The PDK used here is IHP SG13G2 with a modified .lib file: the timing, capacitance and power values were changed, while the .lef, .gds and wire RC files are unchanged. All results below are for the modified .lib, and differ from what the original PDK gives.

## config.mk

```make
export PLATFORM = ihp-sg13g2
export DESIGN_NAME = pc_sequencer
export DESIGN_NICKNAME = d
export VERILOG_FILES = /design/src/rtl/pc_seq_pkg.sv /design/src/rtl/ret_stack.sv /design/src/rtl/pc_sequencer.sv
export SDC_FILE = /design/constraint.sdc
export NUM_CORES = 1
export LEC_CHECK = 0
export ABC_AREA = 1
export BUFFER_PORTS_ARGS = -buffer_cell sg13g2_buf_2
export CAP_MARGIN = 20
export CELL_PAD_IN_SITES_DETAIL_PLACEMENT = 0
export CELL_PAD_IN_SITES_GLOBAL_PLACEMENT = 1
export CORE_ASPECT_RATIO = 1.4
export CORE_MARGIN = 22
export CORE_UTILIZATION = 45
export DETAILED_ROUTE_END_ITERATION = 6
export LIB_FILES = /design/modified/sg13g2_stdcell_typ_1p20V_25C.lib
export MAX_ROUTING_LAYER = Metal4
export PLACE_DENSITY_LB_ADDON = 0.1
export SYNTH_ARGS = -nofsm -noshare
export SYNTH_HDL_FRONTEND = slang
export SYNTH_SLANG_ARGS = --single-unit
```

## constraint.sdc

```tcl
create_clock -name clk -period 4 [get_ports clk]
set_input_delay 0.4 -clock clk [delete_from_list [all_inputs] [get_ports clk]]
set_output_delay 0.4 -clock clk [all_outputs]
set_load 0.05 [all_outputs]
```

## src/rtl/pc_seq_pkg.sv

```systemverilog
// pc_seq_pkg
// Shared definitions for the program-counter sequencer and any decoder that
// needs to produce its mode selects: next-PC mode encodings and the
// increment-size table.
package pc_seq_pkg;

    typedef enum logic [2:0] {
        SEL_HOLD   = 3'd0,
        SEL_INC    = 3'd1,
        SEL_BRANCH = 3'd2,
        SEL_JUMP   = 3'd3,
        SEL_CALL   = 3'd4,
        SEL_RET    = 3'd5
    } pc_sel_e;

    localparam int STEP_W = 4;

    // step_sel 0..3 selects an increment of 1, 2, 4 or 8
    function automatic logic [STEP_W-1:0] step_value(input logic [1:0] step_sel);
        logic [STEP_W-1:0] s;
        case (step_sel)
            2'd0:    s = 4'd1;
            2'd1:    s = 4'd2;
            2'd2:    s = 4'd4;
            default: s = 4'd8;
        endcase
        return s;
    endfunction

endpackage

```

## src/rtl/ret_stack.sv

```systemverilog
// ret_stack
// Circular return-address stack. A push into a full stack overwrites the
// oldest entry and sets the sticky ovf flag; a pop from an empty stack
// leaves everything unchanged and sets the sticky udf flag.
// Ports:
//   clk, rst    clock, asynchronous active-high reset
//   push, pop   one-cycle strobes (never both high together)
//   push_data   address pushed on push
//   top         most recently pushed entry (valid when depth > 0)
//   depth       occupancy, 0..DEPTH
//   ovf, udf    sticky overflow / underflow flags
module ret_stack #(
    parameter int WIDTH = 17,
    parameter int DEPTH = 4
) (
    input  logic                       clk,
    input  logic                       rst,
    input  logic                       push,
    input  logic                       pop,
    input  logic [WIDTH-1:0]           push_data,
    output logic [WIDTH-1:0]           top,
    output logic [$clog2(DEPTH):0]     depth,
    output logic                       ovf,
    output logic                       udf
);

    localparam int SPW = $clog2(DEPTH);
    localparam int DW  = SPW + 1;
    localparam logic [DW-1:0] FULL = DW'(DEPTH);

    logic [WIDTH-1:0] mem [DEPTH];
    logic [SPW-1:0]   sp;   // next slot to write
    logic [SPW-1:0]   top_idx;

    assign top_idx = sp - SPW'(1);
    assign top     = mem[top_idx];

    // Contents are not reset; they are unreachable while depth is zero.
    always_ff @(posedge clk) begin
        if (push) begin
            mem[sp] <= push_data;
        end
    end

    always_ff @(posedge clk or posedge rst) begin
        if (rst) begin
            sp    <= '0;
            depth <= '0;
            ovf   <= 1'b0;
            udf   <= 1'b0;
        end else if (push) begin
            sp <= sp + SPW'(1);
            if (depth == FULL) begin
                ovf <= 1'b1;
            end else begin
                depth <= depth + DW'(1);
            end
        end else if (pop) begin
            if (depth == '0) begin
                udf <= 1'b1;
            end else begin
                sp    <= top_idx;
                depth <= depth - DW'(1);
            end
        end
    end

endmodule

```

## src/rtl/pc_sequencer.sv

```systemverilog
// pc_sequencer
// Program-counter sequencer with hold/increment/branch/jump/call/return
// modes and a circular return-address stack.
// Ports:
//   clk, rst     clock, asynchronous active-high reset
//   en, stall    advance only when en=1 and stall=0
//   sel          next-PC mode (pc_sel_e; 6/7 behave as HOLD)
//   step_sel     increment size 1/2/4/8
//   offset       two's-complement branch displacement
//   target       absolute jump/call address
//   pc           registered current PC
//   pc_next      combinational value pc takes at the next qualifying edge
//   depth        return-stack occupancy
//   ovf, udf     sticky stack overflow / underflow flags
module pc_sequencer
    import pc_seq_pkg::*;
#(
    parameter int               WIDTH        = 17,
    parameter int               DEPTH        = 4,
    parameter logic [WIDTH-1:0] RESET_VECTOR = '0
) (
    input  logic                   clk,
    input  logic                   rst,
    input  logic                   en,
    input  logic                   stall,
    input  logic [2:0]             sel,
    input  logic [1:0]             step_sel,
    input  logic [WIDTH-1:0]       offset,
    input  logic [WIDTH-1:0]       target,
    output logic [WIDTH-1:0]       pc,
    output logic [WIDTH-1:0]       pc_next,
    output logic [$clog2(DEPTH):0] depth,
    output logic                   ovf,
    output logic                   udf
);

    logic             advance;
    logic             push;
    logic             pop;
    logic [WIDTH-1:0] step;
    logic [WIDTH-1:0] pc_inc;
    logic [WIDTH-1:0] stack_top;

    assign advance = en & ~stall;
    assign push    = advance && (sel == SEL_CALL);
    assign pop     = advance && (sel == SEL_RET);
    assign step    = WIDTH'(step_value(step_sel));
    assign pc_inc  = pc + step;

    // All sums are WIDTH bits wide, so carries out of the top bit drop off.
    always_comb begin
        pc_next = pc;
        case (sel)
            SEL_INC:    pc_next = pc_inc;
            SEL_BRANCH: pc_next = pc_inc + offset;
            SEL_JUMP:   pc_next = target;
            SEL_CALL:   pc_next = target;
            SEL_RET:    pc_next = (depth == '0) ? pc_inc : stack_top;
            default:    pc_next = pc;
        endcase
    end

    always_ff @(posedge clk or posedge rst) begin
        if (rst) begin
            pc <= RESET_VECTOR;
        end else if (advance) begin
            pc <= pc_next;
        end
    end

    ret_stack #(
        .WIDTH (WIDTH),
        .DEPTH (DEPTH)
    ) u_ret_stack (
        .clk       (clk),
        .rst       (rst),
        .push      (push),
        .pop       (pop),
        .push_data (pc_inc),
        .top       (stack_top),
        .depth     (depth),
        .ovf       (ovf),
        .udf       (udf)
    );

endmodule

```

## ihp-sg13g2_excerpts/config.mk

```make
# Some lines of ihp-sg13g2/config.mk
# The design's config.mk overrides what is set with ?=.
export DONT_USE_CELLS += \
sg13g2_lgcp_1 \
sg13g2_sighold \
sg13g2_slgcp_1 \
sg13g2_dfrbp_2
export MIN_ROUTING_LAYER    ?= Metal2
export MAX_ROUTING_LAYER    ?= Metal5
```

## ihp-sg13g2_excerpts/tech.lef

```lef
# Some lines of ihp-sg13g2/lef/sg13g2_tech.lef
LAYER Metal1
  TYPE ROUTING ;
  DIRECTION HORIZONTAL ;
  PITCH 0.42 ;
  WIDTH 0.16 ;
END Metal1
LAYER Metal2
  TYPE ROUTING ;
  DIRECTION VERTICAL ;
  PITCH 0.48 ;
  WIDTH 0.20 ;
END Metal2
LAYER Metal3
  TYPE ROUTING ;
  DIRECTION HORIZONTAL ;
  PITCH 0.42 ;
  WIDTH 0.20 ;
END Metal3
LAYER Metal4
  TYPE ROUTING ;
  DIRECTION VERTICAL ;
  PITCH 0.48 ;
  WIDTH 0.20 ;
END Metal4
LAYER Metal5
  TYPE ROUTING ;
  DIRECTION HORIZONTAL ;
  PITCH 0.42 ;
  WIDTH 0.20 ;
END Metal5
# Some lines of ihp-sg13g2/lef/sg13g2_stdcell.lef
SITE CoreSite
  CLASS CORE ;
  SIZE 0.48 BY 3.78 ;
END CoreSite
```

## ihp-sg13g2_excerpts/setRC.tcl

```tcl
# Some lines of ihp-sg13g2/setRC.tcl
# Resistance in kohm and capacitance in pF, per um of wire. Final timing uses extracted values instead.
set_layer_rc -layer Metal2 -resistance 2.53519E-03 -capacitance 1.69121E-04
set_layer_rc -layer Metal3 -resistance 1.54329E-03 -capacitance 1.82832E-04
set_layer_rc -layer Metal4 -resistance 6.31424E-04 -capacitance 1.66454E-04
set_layer_rc -layer Metal5 -resistance 6.84051E-04 -capacitance 8.57431E-05
set_wire_rc -signal -resistance 2.07259E-03 -capacitance 1.73072E-04
set_wire_rc -clock -resistance 2.48603E-03 -capacitance 1.44812E-04
```

## ihp-sg13g2_excerpts/modified/cells.lib

```liberty
/* modified .lib (not the original values) */
/* Excerpt of the modified library that the flow read. Cells: for some kinds of gate, the type with
   the most instances after synthesis (run 1). Some cells of the worst setup path after layout (run
   1) are included. Delay tables are given for some arcs of that path, cut to the rows and columns
   near its slews and loads. The other tables are samples, cut to their first index points. Other
   cells, attributes and tables are omitted. */
/* /design/modified/sg13g2_stdcell_typ_1p20V_25C.lib (modified) */
library (sg13g2_stdcell_typ_1p20V_25C) {
  delay_model : table_lookup;
  capacitive_load_unit (1,pf);
  leakage_power_unit : "1pW";
  time_unit : "1ns";
  voltage_unit : "1V";
  input_threshold_pct_fall : 50;
  input_threshold_pct_rise : 50;
  nom_voltage : 1.2;
  output_threshold_pct_fall : 50;
  output_threshold_pct_rise : 50;
  slew_lower_threshold_pct_fall : 20;
  slew_lower_threshold_pct_rise : 20;
  slew_upper_threshold_pct_fall : 80;
  slew_upper_threshold_pct_rise : 80;
  power_lut_template (POWER_7x7ds1) {
    variable_1 : input_transition_time;
    variable_2 : total_output_net_capacitance;
  }
  lu_table_template (TIMING_DELAY_7x7ds1) {
    variable_1 : input_net_transition;
    variable_2 : total_output_net_capacitance;
  }
  power_lut_template (passive_POWER_7x1ds1) {
    variable_1 : input_transition_time;
  }
  cell (sg13g2_a21oi_2) {
    area : 14.5152;
    pin (Y) {
      direction : "output";
      function : "!((A1*A2)+B1)";
      timing () {
        related_pin : "A1";
        timing_sense : negative_unate;
        timing_type : combinational;
        cell_fall (TIMING_DELAY_7x7ds1) {
          index_1 ("0.0186, 0.0966, 0.174, 0.3294");
          index_2 ("0.001, 0.0468");
          values ( \
            "0.0573903, 0.21247", \
            "0.101321, 0.279299", \
            "0.128258, 0.337858", \
            "0.165277, 0.430679" \
          );
        }
      }
    }
    pin (A1) {
      direction : "input";
      capacitance : 0.00569678;
    }
    pin (A2) {
      direction : "input";
      capacitance : 0.00595867;
    }
    pin (B1) {
      direction : "input";
      capacitance : 0.00552731;
    }
  }
  cell (sg13g2_a221oi_1) {
    area : 14.5152;
    cell_leakage_power : 209.948;
    pin (Y) {
      direction : "output";
      function : "!((A1*A2)+(B1*B2)+C1)";
    }
    pin (A1) {
      direction : "input";
      capacitance : 0.00290722;
    }
    pin (A2) {
      direction : "input";
      capacitance : 0.00294242;
    }
    pin (B1) {
      direction : "input";
      capacitance : 0.00286604;
    }
    pin (B2) {
      direction : "input";
      capacitance : 0.00296018;
    }
    pin (C1) {
      direction : "input";
      capacitance : 0.00279878;
    }
  }
  cell (sg13g2_and2_1) {
    area : 9.072;
    cell_leakage_power : 264.211;
    pin (X) {
      direction : "output";
      function : "(A*B)";
      timing () {
        related_pin : "A";
        timing_sense : positive_unate;
        timing_type : combinational;
        cell_rise (TIMING_DELAY_7x7ds1) {
          index_1 ("0.0186, 0.0966");
          index_2 ("0.001, 0.0234");
          values ( \
            "0.11138, 0.226938", \
            "0.165458, 0.282652" \
          );
        }
      }
    }
    pin (A) {
      direction : "input";
      capacitance : 0.00226288;
    }
    pin (B) {
      direction : "input";
      capacitance : 0.00225715;
    }
  }
  cell (sg13g2_buf_1) {
    area : 7.2576;
    cell_leakage_power : 229.459;
    pin (X) {
      direction : "output";
      function : "A";
    }
    pin (A) {
      direction : "input";
      capacitance : 0.00226339;
    }
  }
  cell (sg13g2_buf_4) {
    area : 14.5152;
    pin (X) {
      direction : "output";
      function : "A";
      timing () {
        related_pin : "A";
        timing_sense : positive_unate;
        timing_type : combinational;
        cell_rise (TIMING_DELAY_7x7ds1) {
          index_1 ("0.0186, 0.0966, 0.174");
          index_2 ("0.001, 0.0936");
          values ( \
            "0.0786576, 0.162584", \
            "0.124944, 0.210183", \
            "0.157697, 0.245681" \
          );
        }
      }
    }
    pin (A) {
      direction : "input";
      capacitance : 0.00370215;
    }
  }
  cell (sg13g2_dfrbpq_1) {
    area : 48.9888;
    cell_leakage_power : 607.514;
    pin (Q) {
      direction : "output";
      function : "IQ";
    }
    pin (CLK) {
      direction : "input";
      capacitance : 0.00254811;
      internal_power () {
        rise_power (passive_POWER_7x1ds1) {
          index_1 ("0.0186, 0.0966");
          values ( \
            "0.0167911, 0.016204" \
          );
        }
      }
    }
    pin (D) {
      direction : "input";
      capacitance : 0.00130605;
    }
    pin (RESET_B) {
      direction : "input";
      capacitance : 0.00467973;
    }
    ff (IQ,IQN) {
      clear : "RESET_B'";
      clocked_on : "CLK";
      next_state : "D";
    }
  }
  cell (sg13g2_dfrbpq_2) {
    area : 50.8032;
    pin (Q) {
      direction : "output";
      function : "IQ";
      timing () {
        related_pin : "CLK";
        timing_sense : non_unate;
        timing_type : rising_edge;
        cell_rise (TIMING_DELAY_7x7ds1) {
          index_1 ("0.0186, 0.0966");
          index_2 ("0.001, 0.0468");
          values ( \
            "0.247869, 0.354083", \
            "0.303441, 0.409642" \
          );
        }
      }
    }
    pin (CLK) {
      direction : "input";
      capacitance : 0.00255674;
    }
    pin (D) {
      direction : "input";
      capacitance : 0.00130942;
    }
    pin (RESET_B) {
      direction : "input";
      capacitance : 0.00472026;
    }
    ff (IQ,IQN) {
      clear : "RESET_B'";
      clocked_on : "CLK";
      next_state : "D";
    }
  }
  cell (sg13g2_inv_1) {
    area : 5.4432;
    cell_leakage_power : 112.146;
    pin (Y) {
      direction : "output";
      function : "!(A)";
      timing () {
        related_pin : "A";
        timing_sense : negative_unate;
        timing_type : combinational;
        cell_fall (TIMING_DELAY_7x7ds1) {
          index_1 ("0.0186, 0.0966");
          index_2 ("0.001, 0.0234");
          values ( \
            "0.0338025, 0.122652", \
            "0.0674631, 0.200345" \
          );
        }
      }
    }
    pin (A) {
      direction : "input";
      capacitance : 0.00215059;
    }
  }
  cell (sg13g2_mux2_1) {
    area : 18.144;
    cell_leakage_power : 411.386;
    pin (X) {
      direction : "output";
      function : "(!S*A0)+(S*A1)";
      timing () {
        related_pin : "A0";
        timing_sense : positive_unate;
        timing_type : combinational;
        cell_rise (TIMING_DELAY_7x7ds1) {
          index_1 ("0.0186, 0.0966, 0.174");
          index_2 ("0.001, 0.0234");
          values ( \
            "0.104202, 0.197346", \
            "0.151042, 0.244625", \
            "0.182917, 0.277677" \
          );
        }
      }
    }
    pin (A0) {
      direction : "input";
      capacitance : 0.00225225;
    }
    pin (A1) {
      direction : "input";
      capacitance : 0.00233653;
    }
    pin (S) {
      direction : "input";
      capacitance : 0.00409075;
    }
  }
  cell (sg13g2_nand2_1) {
    area : 7.2576;
    cell_leakage_power : 164.929;
    pin (Y) {
      direction : "output";
      function : "!(A*B)";
      internal_power () {
        related_pin : "B";
        rise_power (POWER_7x7ds1) {
          index_1 ("0.0186, 0.0966, 0.174");
          index_2 ("0.001, 0.0234");
          values ( \
            "0.00278132, 0.00299168", \
            "0.0025638, 0.00279759", \
            "0.00272968, 0.00270966" \
          );
        }
      }
    }
    pin (A) {
      direction : "input";
      capacitance : 0.00256848;
    }
    pin (B) {
      direction : "input";
      capacitance : 0.00265053;
    }
  }
  cell (sg13g2_nand3_1) {
    area : 9.072;
    pin (Y) {
      direction : "output";
      function : "!(A*B*C)";
      timing () {
        related_pin : "A";
        timing_sense : negative_unate;
        timing_type : combinational;
        cell_fall (TIMING_DELAY_7x7ds1) {
          index_1 ("0.0186, 0.0966, 0.174");
          index_2 ("0.001, 0.0234");
          values ( \
            "0.0781947, 0.320833", \
            "0.123569, 0.386404", \
            "0.152427, 0.449146" \
          );
        }
      }
    }
    pin (A) {
      direction : "input";
      capacitance : 0.002563;
    }
    pin (B) {
      direction : "input";
      capacitance : 0.00267845;
    }
    pin (C) {
      direction : "input";
      capacitance : 0.00265146;
    }
  }
  cell (sg13g2_nor2_1) {
    area : 7.2576;
    cell_leakage_power : 116.093;
    pin (Y) {
      direction : "output";
      function : "!(A+B)";
    }
    pin (A) {
      direction : "input";
      capacitance : 0.00218929;
    }
    pin (B) {
      direction : "input";
      capacitance : 0.00210172;
    }
  }
  cell (sg13g2_nor2_2) {
    area : 10.8864;
    pin (Y) {
      direction : "output";
      function : "!(A+B)";
      timing () {
        related_pin : "B";
        timing_sense : negative_unate;
        timing_type : combinational;
        cell_fall (TIMING_DELAY_7x7ds1) {
          index_1 ("0.0186, 0.0966, 0.174");
          index_2 ("0.001, 0.0234, 0.039");
          values ( \
            "0.0322041, 0.077605, 0.106039", \
            "0.0629723, 0.141891, 0.178387", \
            "0.0791883, 0.183968, 0.230652" \
          );
        }
      }
    }
    pin (A) {
      direction : "input";
      capacitance : 0.00417839;
    }
    pin (B) {
      direction : "input";
      capacitance : 0.00403511;
    }
  }
  cell (sg13g2_o21ai_1) {
    area : 9.072;
    cell_leakage_power : 181.095;
    pin (Y) {
      direction : "output";
      function : "!((A1+A2)*B1)";
      timing () {
        related_pin : "A1";
        timing_sense : negative_unate;
        timing_type : combinational;
        cell_fall (TIMING_DELAY_7x7ds1) {
          index_1 ("0.0186, 0.0966");
          index_2 ("0.001, 0.0234");
          values ( \
            "0.0468061, 0.142798", \
            "0.0739443, 0.178321" \
          );
        }
      }
      internal_power () {
        related_pin : "B1";
        rise_power (POWER_7x7ds1) {
          index_1 ("0.0186, 0.0966, 0.174");
          index_2 ("0.001, 0.0234, 0.039");
          values ( \
            "0.00184697, 0.00240706, 0.00239875", \
            "0.00167971, 0.00214965, 0.00219215", \
            "0.00184142, 0.00199189, 0.0021406" \
          );
        }
      }
    }
    pin (A1) {
      direction : "input";
      capacitance : 0.00286582;
    }
    pin (A2) {
      direction : "input";
      capacitance : 0.00283951;
    }
    pin (B1) {
      direction : "input";
      capacitance : 0.00272819;
    }
  }
  cell (sg13g2_or2_1) {
    area : 9.072;
    cell_leakage_power : 206.811;
    pin (X) {
      direction : "output";
      function : "(A+B)";
      timing () {
        related_pin : "A";
        timing_sense : positive_unate;
        timing_type : combinational;
        cell_rise (TIMING_DELAY_7x7ds1) {
          index_1 ("0.0186, 0.0966, 0.174");
          index_2 ("0.001, 0.0234, 0.039");
          values ( \
            "0.072713, 0.15782, 0.213848", \
            "0.120654, 0.206436, 0.262533", \
            "0.151571, 0.238475, 0.294519" \
          );
        }
      }
    }
    pin (A) {
      direction : "input";
      capacitance : 0.00182687;
    }
    pin (B) {
      direction : "input";
      capacitance : 0.00169987;
    }
  }
  cell (sg13g2_tiehi) {
    area : 7.2576;
    cell_leakage_power : 72.002;
    pin (L_HI) {
      direction : "output";
      function : "1";
    }
  }
  cell (sg13g2_xnor2_1) {
    area : 14.5152;
    cell_leakage_power : 214.244;
    pin (Y) {
      direction : "output";
      function : "!(A^B)";
      timing () {
        related_pin : "A";
        timing_sense : non_unate;
        timing_type : combinational;
        cell_rise (TIMING_DELAY_7x7ds1) {
          index_1 ("0.0186, 0.0966, 0.174");
          index_2 ("0.001, 0.0234, 0.039");
          values ( \
            "0.0995449, 0.341139, 0.505715", \
            "0.149946, 0.400007, 0.565249", \
            "0.181256, 0.450852, 0.617521" \
          );
        }
      }
    }
    pin (A) {
      direction : "input";
      capacitance : 0.00393525;
    }
    pin (B) {
      direction : "input";
      capacitance : 0.00356182;
    }
  }
}
```

Results with the modified .lib:
# After elaboration in Yosys (flattened, before gate mapping)

Memories as Yosys holds them, arrays and structs flattened.
Index checks and enable logic that the tools add are counted.

$add $sub $neg: 6
Equality and inequality tests: 10
Multiplexer cells: 12
Bitwise gates (word level): 3
Reduce and logical (&&, ||, !) cells: 10

Operators with widths:

| cell                                                                | count |
|---|---|
| 17-bit one-hot mux with 4 select lines                              | 1 |
| 17-bit adder                                                        | 1 |
| 17-bit by 4-bit adder with 17-bit output                            | 1 |
| 17-bit two-way mux                                                  | 1 |
| 3-bit two-way mux                                                   | 4 |
| 4-bit one-hot mux with 3 select lines                               | 1 |
| 3-bit == test (second input constant)                               | 3 |
| 3-bit by 2-bit == test with 1-bit output (second input constant)    | 2 |
| 2-bit two-way mux                                                   | 3 |
| 3-bit AND reduction                                                 | 2 |
| 2-bit inequality test (second input constant)                       | 2 |
| 2-bit AND reduction                                                 | 2 |
| 3-bit by 1-bit adder with 3-bit output (second input constant)      | 1 |
| 3-bit by 1-bit == test with 1-bit output (second input constant)    | 1 |
| 3-bit zero test                                                     | 1 |
| 3-bit by 1-bit subtractor with 3-bit output (second input constant) | 1 |
| 2-bit by 1-bit adder with 2-bit output (second input constant)      | 1 |
| 2-bit by 1-bit == test with 1-bit output (second input constant)    | 1 |
| 2-bit == test (second input constant)                               | 1 |
| 1-bit logical AND                                                   | 2 |
| 2-bit zero test                                                     | 1 |
| 1-bit two-way mux                                                   | 2 |
| 1-bit inverter                                                      | 2 |
| 2-bit nonzero test                                                  | 1 |
| other kinds (3)                                                     | 3 |

Register bits: 24
Memory bits (writable): 68
Output and inout bits: 39
Logic and storage cells: 47
Memories: 1

Memory list:

| memory          | words | width | read ports | clocked after Yosys merged registers in | wr ports | line            | RTL |
|---|---|---|---|---|---|---|---|
| u_ret_stack.mem | 4     | 17    | 1          | 0                                       | 1        | ret_stack.sv:31 | `logic [WIDTH-1:0] mem [DEPTH];` |

# Depth between registers and ports, before layout

Gate-level depths: netlist (run 1).

Depth after elaboration: 5
Gate-level depth with buffers: 27

# Hierarchy

A second synthesis (run 1) with hierarchy kept.

Cell total of the unflattened synthesis: 757
Area total of the unflattened synthesis: 10293.6 um^2

By module, submodules not included:

| module       | times used | cells each | area an instance (um^2) |
|---|---|---|---|
| ret_stack    | 1          | 348        | 6204.0 |
| pc_sequencer | 1          | 409        | 4089.7 |

# Worst setup path after synthesis (run 1)

No wires, ideal clock.

Path kind: register to register
From: reg pc[2]
To: reg pc[16]
Setup time: 194 ps
Arrival time: 4241 ps
Required time: 3806 ps
Path slack: -435 ps
Stages on the path, launching flop included: 19
Period minus slack after synthesis: 4435 ps
Cell sequence: dfrbpq_1 -> inv_1 -> nor3_1 -> a21oi_2 -> o21ai_1 -> nand3_1 -> buf_2 -> nor3_2 -> nand4_1 -> nor2_2 -> nand3_1 -> nor2_2 -> nand2_2 -> xor2_1 -> xnor2_1 -> a21oi_1 -> o21ai_1 -> inv_2 -> o21ai_1

Longest elaborated chain between the ends: 3
Elaborated cells on any way between the ends: 4
Classes of those cells: add/sub: 2; mux: 2

Ends and longest elaborated chain:

| item                                                      | line                                   | RTL |
|---|---|---|
| from (decl)                                               | pc_sequencer.sv:30                     | `output logic [WIDTH-1:0] pc,` |
| from (signal assigned)                                    | pc_sequencer.sv:67                     | `pc <= pc_next;` |
| 17-bit by 4-bit adder with 17-bit output (*)              | pc_sequencer.sv:48                     | `assign pc_inc = pc + step;` |
| 17-bit adder / 17-bit two-way mux (equally long branches) | pc_sequencer.sv:55, pc_sequencer.sv:58 |  |
| 17-bit one-hot mux with 4 select lines (*)                | pc_sequencer.sv:53                     | `case (sel)` |
| net pc_next[16]                                           | pc_sequencer.sv:31                     | `output logic [WIDTH-1:0] pc_next,` |

The timed path passes the listed nets; every way through them passes the cells marked *.
A chain may end at the register's enable or synchronous reset.

# Final worst setup path (run 1)

From: reg pc[0]
To: out pc_next[16]

Longest elaborated chain between the ends: 3
Elaborated cells on any way between the ends: 4
Classes of those cells: add/sub: 2; mux: 2

Ends and longest elaborated chain:

| item                                                      | line |
|---|---|
| 17-bit by 4-bit adder with 17-bit output (*)              | pc_sequencer.sv:48 |
| 17-bit adder / 17-bit two-way mux (equally long branches) | pc_sequencer.sv:55, pc_sequencer.sv:58 |
| 17-bit one-hot mux with 4 select lines (*)                | pc_sequencer.sv:53 |
| to (decl)                                                 | pc_sequencer.sv:31 |

Every way passes the cells marked *; elsewhere a longest branch is shown, timed or not.

# The excerpt's cells in the synthesized netlist (run 1)

Cells by type:

| library cell                  | count | area of all instances (um^2) |
|---|---|---|
| o21ai_1                       | 168   | 1524.1 |
| nand2_1                       | 164   | 1190.2 |
| inv_1                         | 98    | 533.4 |
| dfrbpq_1                      | 92    | 4507.0 |
| nor2_1                        | 39    | 283.0 |
| buf_1                         | 34    | 246.8 |
| xnor2_1                       | 22    | 319.3 |
| a221oi_1                      | 19    | 275.8 |
| nand3_1                       | 11    | 99.8 |
| and2_1                        | 9     | 81.6 |
| mux2_1                        | 6     | 108.9 |
| nor2_2                        | 3     | 32.7 |
| or2_1                         | 2     | 18.1 |
| a21oi_2                       | 1     | 14.5 |
| tiehi                         | 1     | 7.3 |
| types not in the excerpt (14) | 78    | 788.7 |
| total                         | 747   | 10031.2 |

# Worst setup path after layout (run 1), arc by arc

With extracted wires. A load is pins plus wire; the timer also models wire resistance, so a delay can differ from the table's value at that load.

Path kind: register to output
Clock arrival at the launching flip-flop: 0.3341 ns

Arc by arc:

| library cell | arc      | transitions  | wire delay to the input (ns) | slew at the input (ns) | fanout | load (pF) | cell delay (ns) | arrival at the output (ns) |
|---|---|---|---|---|---|---|---|---|
| dfrbpq_2     | CLK -> Q | rise -> rise | 0.0000                       | 0.0339                 | 3      | 0.0115    | 0.2830          | 0.6171 |
| o21ai_1      | A1 -> Y  | rise -> fall | 0.0002                       | 0.0552                 | 2      | 0.0114    | 0.1059          | 0.7232 |
| nor2_2       | A -> Y   | fall -> rise | 0.0001                       | 0.0858                 | 2      | 0.0115    | 0.1530          | 0.8762 |
| a21oi_2      | A1 -> Y  | rise -> fall | 0.0001                       | 0.1107                 | 2      | 0.0077    | 0.1332          | 1.0096 |
| o21ai_1      | A2 -> Y  | fall -> rise | 0.0001                       | 0.0949                 | 2      | 0.0066    | 0.1292          | 1.1389 |
| nand3_1      | A -> Y   | rise -> fall | 0.0000                       | 0.1072                 | 2      | 0.0089    | 0.2219          | 1.3608 |
| nor3_2       | C -> Y   | fall -> rise | 0.0001                       | 0.1884                 | 2      | 0.0122    | 0.2329          | 1.5938 |
| nand4_1      | A -> Y   | rise -> fall | 0.0002                       | 0.2115                 | 1      | 0.0039    | 0.2399          | 1.8339 |
| buf_1        | A -> X   | fall -> fall | 0.0000                       | 0.1951                 | 2      | 0.0080    | 0.1414          | 1.9753 |
| nor2_2       | B -> Y   | fall -> rise | 0.0000                       | 0.0431                 | 2      | 0.0083    | 0.0998          | 2.0751 |
| nand3_1      | A -> Y   | rise -> fall | 0.0001                       | 0.0931                 | 2      | 0.0081    | 0.2042          | 2.2795 |
| nor2_2       | A -> Y   | fall -> rise | 0.0001                       | 0.1836                 | 1      | 0.0046    | 0.1456          | 2.4251 |
| buf_2        | A -> X   | rise -> rise | 0.0000                       | 0.0884                 | 3      | 0.0218    | 0.1349          | 2.5601 |
| nor2_2       | B -> Y   | rise -> fall | 0.0005                       | 0.0619                 | 1      | 0.0057    | 0.0627          | 2.6234 |
| nand2b_2     | A_N -> Y | fall -> fall | 0.0001                       | 0.0768                 | 2      | 0.0097    | 0.2357          | 2.8592 |
| buf_2        | A -> X   | fall -> fall | 0.0001                       | 0.0835                 | 2      | 0.0142    | 0.1212          | 2.9804 |
| buf_8        | A -> X   | fall -> fall | 0.0002                       | 0.0393                 | 3      | 0.0120    | 0.0852          | 3.0658 |
| o21ai_1      | A2 -> Y  | fall -> rise | 0.0001                       | 0.0231                 | 1      | 0.0032    | 0.0763          | 3.1422 |
| inv_1        | A -> Y   | rise -> fall | 0.0000                       | 0.0700                 | 1      | 0.0038    | 0.0705          | 3.2128 |
| o21ai_1      | B1 -> Y  | fall -> rise | 0.0000                       | 0.0462                 | 2      | 0.0085    | 0.0635          | 3.2764 |
| a21oi_1      | A1 -> Y  | rise -> fall | 0.0001                       | 0.1223                 | 1      | 0.0034    | 0.1378          | 3.4143 |
| o21ai_1      | A2 -> Y  | fall -> rise | 0.0000                       | 0.0963                 | 2      | 0.0096    | 0.1520          | 3.5663 |
| buf_4        | A -> X   | rise -> rise | 0.0001                       | 0.1334                 | 1      | 0.0528    | 0.1885          | 3.7550 |

Arrival time: 3.7557 ns
Required time: 3.6000 ns
Path slack: -0.1557 ns

Results with the modified .lib:
==> flow_metrics.tcl, run 1 <==
set metrics [dict create \
    placedCellCount 944 \
    period_minus_slack_ps 4156 \
    synth_top_area_share_pct 44.93 \
    routedWlPerCell_um 23.39 \
    wl_metal4_um 679 \
    initial_core_util_pct 45.88 \
    finalHoldViolCount 0 \
    routed_wl_mm 23.72 \
    drt_iter0_drc 329 \
    setup_violations 2 \
    clk_pin_slew_ps 30 \
    crit_fanout 3 \
    critPathBufInv 6 \
    layout_common_cells "o21ai_1, nand2_1, buf_1, inv_1" \
    vias 5549 \
    worstPathCellList "o21ai_1 -> nor2_2 -> a21oi_2 -> o21ai_1 -> nand3_1 -> nor3_2 -> nand4_1 -> buf_1 -> nor2_2 -> nand3_1 -> nor2_2 -> buf_2 -> nor2_2 -> nand2b_2 -> buf_2 -> buf_8 -> o21ai_1 -> inv_1 -> o21ai_1 -> a21oi_1 -> o21ai_1 -> buf_4" \
    htree_num_levels 4 \
    taps 0 \
    yosysWarnings 1 \
    grtUsagemetal3_pct 13.82 \
    firstDrtPassIters 4 \
    pre_cts_ws_ps -193.2 \
    fmax_mhz 240.6 \
    max_stage_delay_ps 280 \
    p_leak_nw 834.0 \
    dieArea_mm2 0.03756 \
    antenna_found_initial 0 \
    viasPerCell 5.472 \
    rows 46 \
    grt_start_max_net_pins 17 \
    netlist-cell-type-count 29 \
    critPathLaunchType "flop" \
    synth_area_leaders "dfrbpq_1, o21ai_1, nand2_1" \
    instances_no_fill 1014 \
    use_metal4_pct 0.07231 \
    maxCapViolCount 0 \
    cts_tree "done" \
    ant_nets 0 \
    grt_usage_pct 12.00 \
    die_x_um 170.2 \
    swShare_pct 24.29 \
    root_buffer "buf_8" \
    syn_avg_cell_area_um2 13.43 \
    status "complete, but fails checks" \
    io_buffers 81 \
    relSlewSlack_pct 81.95 \
    die_h_um 220.7 \
    netlist_area_mm2 0.01003 \
    critical_path.most_common_cell "o21ai_1" \
    slew_violations 0 \
    critPathTopFamily "simple AND/OR/NAND/NOR gates" \
    insertion_delay_ps 330 \
    core-area_mm2 0.02187 \
    grt_pass1_vias 5667 \
    period_share_pct 103.9 \
    power_switching_mw 1.196 \
    violations "max-fanout violations, negative setup slack" \
    hpwl_mm 18.80 \
    grt_first_pass_wirelength_mm 36.76 \
    drc 0 \
    final_common_cell "o21ai_1" \
    end_kind "output pin" \
    power_density_mw_per_mm2 380.0 \
    metal2_usage_pct 21.57 \
    cts_max_path_buffers 2 \
    post_route_cells_drive_above_1_share_pct 16.37 \
    grt-busiest-layer "Metal2" \
    hold_class "flop to flop" \
    clock_sinks 92 \
    ioPinCount 82 \
    ir_drop_mv 4.504 \
    totalPowerFinal_mw 4.923 \
    n_antenna_cell 0 \
    critPathKind "flop to output pin" \
    nNetsFinal 1044 \
    yosysSeqAreaShare_pct 44.93 \
    finClkSkew_ps 4.913 \
    gp_congestion 0.6736 \
    setup_ws_ps -155.7 \
    p_int_mw 3.727 \
    cts_buffers 17 \
    arrival_ps 3760 \
    wl_metal2_mm 12.58 \
    tns_ps -275.3 \
    power_frac_comb_pct 26.8 \
    p_seq_share_pct 53.1 \
    cpMaxStageDelayCell "dfrbpq_2" \
    worst_pin_slew_ps 452.6 \
    yosysTopAreaCell "dfrbpq_1" \
    power_frac_clock_pct 20.1 \
    ys_seq_elements 92 \
    drv_fanout 1 \
    syn_inst 747 \
    metal3_length_mm 10.45 \
    cp.required_ps 3600 \
    rsz0062_at_grt "yes" \
    overflow 0 \
    fillCellCount 1269 \
    area_growth_pct 29.16 \
    cts-hold-fix-buffers 0 \
]
-- metal layers --
layer   share of wire (%)  up-vias
Metal1                  -     2986
Metal2                 53     2437
Metal3                 44      126
Metal4                2.9        0
Metal5                  0        -
-- cells in the mapped netlist, drive strengths merged --
cell,number
o21ai,168
nand2,166
inv,102
dfrbpq,92
nor2,42
buf,35
xnor2,22
a221oi,19
a22oi,16
nand2b,14
nor2b,13
a21oi,11
nand3,11
and2,9
nand4,8
mux2,6
a21o,4
nor3,4
or2,2
xor2,2
tiehi,1
-- worst paths after layout --
path	slack [ps]	end	startpoint	cells past startpoint
min	430	u_ret_stack.mem[0][8]	u_ret_stack.mem[0][8]	2
min reg2reg	430	u_ret_stack.mem[0][8]	u_ret_stack.mem[0][8]	2
max reg2reg	340	pc[16]	pc[0]	24
min in group asynchronous	580	pc[12]	rst	2
max	-160	pc_next[16]	pc[0]	22
max in group asynchronous	2850	pc[4]	rst	4
-- power groups by stage --
stage	sequential [mW]	combinational (mW)	clock (mW)
after floorplan	2.72	0.746	0
after global placement	2.63	1.22	0
after detailed placement	2.64	1.24	0
after CTS	2.62	1.29	1.00
after global routing	2.64	1.46	1.04
final	2.62	1.32	0.988
-- registers in the layout, summed over array words and instances (netlist names) --
| register | flops |
|---|---|
| pc | 17 |
| u_ret_stack.depth | 3 |
| u_ret_stack.udf | 1 |
| u_ret_stack.mem | 68 |
| u_ret_stack.ovf | 1 |
| u_ret_stack.sp | 2 |
-- cell type report --
| cell class | count | area [µm²] | share of cell area [%] |
|---|---|---|---|
| clock buffers | 21 | 785.6 | 6.064 |
| multi-input cells | 517 | 4821 | 37.21 |
| repair buffers | 203 | 1693 | 13.07 |
| tie cells | 68 | 493.5 | 3.809 |
| inverters | 102 | 589.7 | 4.551 |
| flip-flops and latches | 92 | 4514 | 34.84 |
| clock inverters | 11 | 59.88 | 0.4621 |
-- logic make-up after synthesis --
kind of cell    after synthesis  synth area share (%)
compound gates              218                 21.23
xor+xnor                     24                 3.473
buf+inv                     137                 8.194
flops                        92                 44.93
mux                           6                 1.085
other cells                   1               0.07235
simple gates                269                 21.02
-- worst min-delay path, cell delays in order, from the launching register on --
cell and delay (ps):
dfrbpq_1 260, nand2_1 80, o21ai_1 50
-- repair_timing --
item,in CTS,in global routing
setup buffers,34,16
setup endpoints to repair,4,14
pin swaps,14,26
resized for setup,16,33
-- stage by stage --
step	hold WS, ps	instance area, µm²	util [%]
after global routing	453.4	12960	59.25
after detailed placement	421.1	11640	53.24
after floorplan	394.1	10550	-
after CTS	436.8	12800	58.54
final	432.3	12960	59.25
after global placement	411.8	11640	53.24
(Power assumes the default switching activity.)
==> run 2, diff against run 1 <==
--- a/config.mk
+++ b/config.mk
@@ -6,7 +6,7 @@
 export NUM_CORES = 1
 export LEC_CHECK = 0
 export ABC_AREA = 1
-export BUFFER_PORTS_ARGS = -buffer_cell sg13g2_buf_2
+export BUFFER_PORTS_ARGS = -buffer_cell sg13g2_buf_4
 export CAP_MARGIN = 20
 export CELL_PAD_IN_SITES_DETAIL_PLACEMENT = 0
 export CELL_PAD_IN_SITES_GLOBAL_PLACEMENT = 1
@@ -17,6 +17,7 @@
 export LIB_FILES = /design/modified/sg13g2_stdcell_typ_1p20V_25C.lib
 export MAX_ROUTING_LAYER = Metal4
 export PLACE_DENSITY_LB_ADDON = 0.1
+export REMOVE_ABC_BUFFERS = 1
 export SYNTH_ARGS = -nofsm -noshare
 export SYNTH_HDL_FRONTEND = slang
 export SYNTH_SLANG_ARGS = --single-unit
Results with the modified .lib:
==> run 2 against run 1 <==
The flow still finishes with violations (max-fanout violations, negative setup slack); critical path depth decreased by 3; first-iteration DRC count rose by 17%; fmax is 0.57% higher; largest cell class unchanged; final cell count fell by 2.0%; die area did not move; routed wire length rose by 7.0%; sequential share of layout area down 0.63 points; setup slack improved by 24 ps; combinational power increased by 6%.
==> flow_metrics.tcl, run 2 (synthesis gave the netlist of run 1 again) <==
set metrics [dict create \
    status "complete, but fails checks" \
    violations "max-fanout violations, negative setup slack" \
    gp_congestion 0.6841 \
    post_route_cells_drive_above_1_share_pct 15.79 \
    critPathBufInv 5 \
    overflow 0 \
    placedCellCount 937 \
    ir_drop_mv 15.65 \
    cts_buffers 17 \
    maxCapViolCount 0 \
    critical_path.most_common_cell "o21ai_1" \
    slew_violations 0 \
    clock_sinks 92 \
    p_leak_nw 841.6 \
    stdcell_area_mm2 0.01320 \
    power_frac_clock_pct 19.5 \
    post_dp_cell_area_mm2 0.01200 \
    r2r_start "pc[2]" \
    firstDrtPassIters 4 \
    viasPerCell 5.784 \
    area_growth_pct 31.54 \
    insertion_delay_ps 330 \
    power_density_mw_per_mm2 378.3 \
    routed_wl_mm 25.39 \
    ant_nets 0 \
    drc 0 \
    nNetsFinal 1035 \
    swShare_pct 24.54 \
    p_seq_share_pct 52.5 \
    relSlewSlack_pct 65.12 \
    crit_fanout 3 \
    power_frac_comb_pct 28.1 \
    instances_no_fill 994 \
    hold_class "input pin to asynchronous set/reset pin" \
    top_register "u_ret_stack.mem" \
    rsz0062_at_grt "yes" \
    routedWlPerCell_um 25.54 \
    io_buffers 81 \
    setup_ws_ps -132.1 \
    rows 46 \
    critPathLaunchType "flop" \
    vias 5749 \
    ioPinCount 82 \
    end_kind "output pin" \
    critPathKind "flop to output pin" \
    drt_iter0_drc 386 \
    core-area_mm2 0.02187 \
    final_common_cell "o21ai_1" \
    r2r-end "pc[16]" \
    die_h_um 220.7 \
    htree_num_levels 4 \
    largest_reg_flops 68 \
    hpwl_mm 20.15 \
    setup_violations 4 \
    n_antenna_cell 0 \
    grt_pass1_vias 5589 \
    wl_metal4_mm 1.192 \
    ff2ff_setup_slack_ps -10 \
    die_x_um 170.2 \
    largestRegisters "u_ret_stack.mem: 68 flops, pc: 17 flops, u_ret_stack.depth: 3 flops" \
    period_share_pct 103.3 \
    rr_worst_depth 26 \
    worstPathCellList "inv_4 -> nor3_2 -> a21oi_2 -> o21ai_1 -> nand3_1 -> nor3_2 -> nand4_1 -> buf_1 -> nor2_2 -> nand3_1 -> buf_2 -> nor2_2 -> nand2_2 -> xor2_1 -> xnor2_1 -> inv_1 -> o21ai_1 -> o21ai_1 -> buf_4" \
    clk_pin_slew_ps 30 \
    cpMaxStageDelayCell "dfrbpq_2" \
    taps 0 \
    antenna_found_initial 0 \
    grt_first_pass_wirelength_mm 38.45 \
    power_switching_mw 1.225 \
    worst_pin_slew_ps 874.7 \
    finClkSkew_ps 8.802 \
    critPathTopFamily "simple AND/OR/NAND/NOR gates" \
    layout_common_cells "o21ai_1, nand2_1, buf_1, inv_1, dfrbpq_1" \
    fmax_mhz 242.0 \
    fin_hold_ws_ps 428.5 \
    drv_fanout 1 \
    root_buffer "buf_8" \
    p_int_mw 3.766 \
    tns_ps -285.1 \
    cts-hold-fix-buffers 0 \
    initial_core_util_pct 45.88 \
    grt_usage_pct 12.62 \
    metal3_length_mm 9.736 \
    grt_start_max_net_pins 17 \
    cp.required_ps 3600 \
    wl_metal2_mm 14.46 \
    cts_tree "done" \
    finalHoldViolCount 0 \
    top_layer_used "Metal4" \
    arrival_ps 3730 \
    period_minus_slack_ps 4132 \
    max_stage_delay_ps 290 \
    dieArea_mm2 0.03756 \
    cts_max_path_buffers 2 \
]
run 2: cell types whose count changed in the layout (fill, tap and decap cells not counted), sizes merged:
cell,change
buf,-9
inv,-11
run 2: metal layers:
layer   GRT usage [%]  vias up
Metal3          12.12      177
Metal5              -        -
Metal2          25.87     2611
Metal1              -     2961
Metal4              0        0
run 2: timing repair:
action | in CTS | in global routing
pin swaps | 18 | 22
gates resized for setup | 22 | 19
setup buffers | 17 | 22
endpoints found under the setup margin | 8 | 11
run 2: cell type report:
| type | count | area, µm² |
|---|---|---|
| Tie cell | 68 | 493.5 |
| Multi-Input combinational cell | 517 | 4803 |
| Clock buffer | 21 | 785.6 |
| Timing Repair Buffer | 194 | 2014 |
| Fill cell | 1217 | 8671 |
| Inverter | 102 | 586.1 |
| Sequential cell | 92 | 4514 |
run 2: worst max path at each step:
stage,cells after the start,end,startpoint
after global routing,19,pc_next[16],pc[0]
after detailed placement,19,pc_next[15],step_sel[0]
final,19,pc_next[16],pc[2]
after CTS,19,pc_next[16],pc[0]
after floorplan,17,pc[16],pc[2]
after global placement,19,pc_next[16],step_sel[0]
run 2: per-stage QoR:
stage          total power, mW  util (%)  setup slack (ps)
5_1_grt                  5.189     60.35            -530.4
4_1_cts                  4.966     59.39            -178.8
3_3_place_gp             3.938     54.88            -171.9
2_1_floorplan            3.443         -            -546.5
6_report                 4.992     60.35            -132.1
3_5_place_dp             3.965     54.88            -347.5
run 2: power groups by stage:
stage	sequential, mW	combinational [mW]	clock, mW
2_1_floorplan	2.72	0.728	0
3_3_place_gp	2.63	1.31	0
3_5_place_dp	2.64	1.33	0
4_1_cts	2.62	1.36	0.986
5_1_grt	2.64	1.53	1.02
6_report	2.62	1.40	0.971
==> run 3, diff against run 2 <==
==> constraint.sdc (replaced) <==
create_clock -name clk -period 4.7 [get_ports clk]
set_input_delay 0.47 -clock clk [delete_from_list [all_inputs] [get_ports clk]]
set_output_delay 0.47 -clock clk [all_outputs]
set_load 0.05 [all_outputs]
Results with the modified .lib:
==> run 3 against run 2 <==
The flow finishes with violations (max-fanout violations); total power shrank 16%; clock skew decreased by 3.5 ps; combinational power decreased by 17%; routed wire length fell by 1.3%; sequential power is 15% lower; critical path depth rose by 4; register-to-register slack improved by 220 ps; sequential cell count unchanged; final cell count decreased by 2.5%; final area decreased by 1.8%.
==> flow_metrics.tcl, run 3 (synthesis gave the netlist of run 1 again) <==
set metrics [dict create \
    placedCellCount 911 \
    io_buffers 81 \
    layout_common_cells "o21ai_1, nand2_1, inv_1, dfrbpq_1" \
    insertion_delay_ps 330 \
    vias 5666 \
    drt_iter0_drc 400 \
    cts_max_path_buffers 2 \
    dieArea_mm2 0.03756 \
    top_register "u_ret_stack.mem" \
    cpMaxStageDelayCell "dfrbpq_1" \
    critPathKind "flop to output pin" \
    rsz0062_at_grt "yes" \
    routed_wl_mm 25.04 \
    clock_sinks 92 \
    end_kind "output pin" \
    core-area_mm2 0.02187 \
    cp.required_ps 4230 \
    metal3_length_mm 9.600 \
    viasPerCell 5.847 \
    slew_violations 0 \
    relSlewSlack_pct 74.88 \
    overflow 0 \
    critPathBufInv 5 \
    drc 0 \
    fin_hold_ws_ps 432.9 \
    nNetsFinal 1010 \
    finalHoldViolCount 0 \
    die_x_um 170.2 \
    critPathTopFamily "compound AO/OA/AOI/OAI gates" \
    largestRegisters "u_ret_stack.mem: 68 flops, pc: 17 flops, u_ret_stack.depth: 3 flops" \
    critPathLaunchType "flop" \
    hpwl_mm 20.06 \
    drv_fanout 1 \
    status "complete, but fails checks" \
    fmax_mhz 222.5 \
    ioPinCount 82 \
    p_leak_nw 853.2 \
    maxCapViolCount 0 \
    final_common_cell "o21ai_1" \
    rows 46 \
    cts_buffers 17 \
    die_h_um 220.7 \
    clk_pin_slew_ps 30 \
    antenna_found_initial 0 \
    totalPowerFinal_mw 4.210 \
    critical_path.most_common_cell "o21ai_1" \
    taps 0 \
    grt_start_max_net_pins 17 \
    period_minus_slack_ps 4494 \
    n_antenna_cell 0 \
    finClkSkew_ps 5.294 \
    instances_no_fill 969 \
    initial_core_util_pct 45.88 \
    hold_class "flop to flop" \
    stdcell_area_mm2 0.01295 \
    ant_nets 0 \
    worstPathCellList "inv_2 -> nor2_2 -> a21oi_2 -> o21ai_1 -> nand3_1 -> nor3_2 -> buf_1 -> nand2_1 -> nand2_1 -> nand2_1 -> buf_1 -> o21ai_1 -> inv_1 -> o21ai_1 -> o21ai_1 -> o21ai_1 -> o21ai_1 -> o21ai_1 -> o21ai_1 -> o21ai_1 -> a21oi_1 -> o21ai_1 -> buf_4" \
    gp_congestion 0.6881 \
    max_stage_delay_ps 290 \
    post_route_cells_drive_above_1_share_pct 14.65 \
    root_buffer "buf_8" \
    grt_first_pass_wirelength_mm 37.01 \
    wl_metal2_mm 14.32 \
    htree_num_levels 4 \
    period_share_pct 95.61 \
    arrival_ps 4020 \
    cts_tree "done" \
    routedWlPerCell_um 25.84 \
    largest_reg_flops 68 \
    ir_drop_mv 5.669 \
    grt_usage_pct 12.28 \
    violations "max-fanout violations" \
    crit_fanout 7 \
    post_dp_cell_area_mm2 0.01181 \
    wl_metal4_mm 1.119 \
    firstDrtPassIters 4 \
    power_density_mw_per_mm2 325.0 \
    worst_pin_slew_ps 629.8 \
    area_growth_pct 29.14 \
    setup_violations 0 \
    grt_pass1_vias 5358 \
]
==> run 3: cell types whose count changed in the layout (fill, tap and decap cells not counted), moves of 2 or more <==
cell	before	now
buf_1	106	81
dfrbpq_1	88	91
dfrbpq_2	4	1
inv_4	4	2
nand2_1	148	158
nand2_2	18	8
nor2_1	33	35
nor2_2	9	7
==> run 3: tightest hold or removal path: cells and delay by family, from the launching register on <==
family          cells  cell delay [ps]
compound gates      1               50
flops               1              260
simple gates        1               80
==> run 3: power by group <==
group	internal [mW]	switching, mW	total [mW]
Clock	0.585	0.239	0.825
Sequential	2.13	0.0937	2.23
Combinational	0.466	0.692	1.16
==> run 3: worst paths after layout <==
check	endpoint	cells past startpoint	slack (ps)	from
hold / removal	u_ret_stack.mem[1][11]	2	430	u_ret_stack.mem[1][11]
setup reg to reg	pc[16]	32	210	pc[1]
max in group asynchronous	pc[16]	4	3410	rst
hold reg to reg	u_ret_stack.mem[1][11]	2	430	u_ret_stack.mem[1][11]
setup / recovery	pc_next[16]	23	210	pc[1]
min in group asynchronous	pc[2]	2	660	rst
==> run 3: timing repair <==
action / in CTS / in global routing
setup endpoints to repair: 4 / 5
hold buffers: 0 / 0
cloned: 0 / 0
endpoints found under the hold margin: 0 / 0
setup buffers: 3 / 34
gates resized for setup: 0 / 25
pin swaps: 2 / 24
==> run 3: stage by stage <==
stage | TNS, ps | util [%] | setup WS (ps)
after CTS | 0 | 57.70 | 16.60
after detailed placement | -111.8 | 54.00 | -77.96
final | 0 | 59.24 | 206.3
after global routing | -591.6 | 59.24 | -237.7
after floorplan | 0 | - | 109.3
after global placement | 0 | 54.00 | 71.34
==> run 3: metal layers <==
metal / track usage, % / part of all wire [%] / vias to the layer above
Metal4: 0 / 4.5 / 0
Metal3: 12.04 / 38 / 178
Metal5: - / 0 / -
Metal1: - / - / 2902
Metal2: 24.86 / 57 / 2586
==> run 3: layout make-up <==
cell class	count	area [µm²]
Multi-Input combinational cell	517	4763
Tie cell	68	493.5
Inverter	102	577.0
Clock buffer	21	785.6
Fill cell	1223	8912
Sequential cell	92	4509
Timing Repair Buffer	169	1827
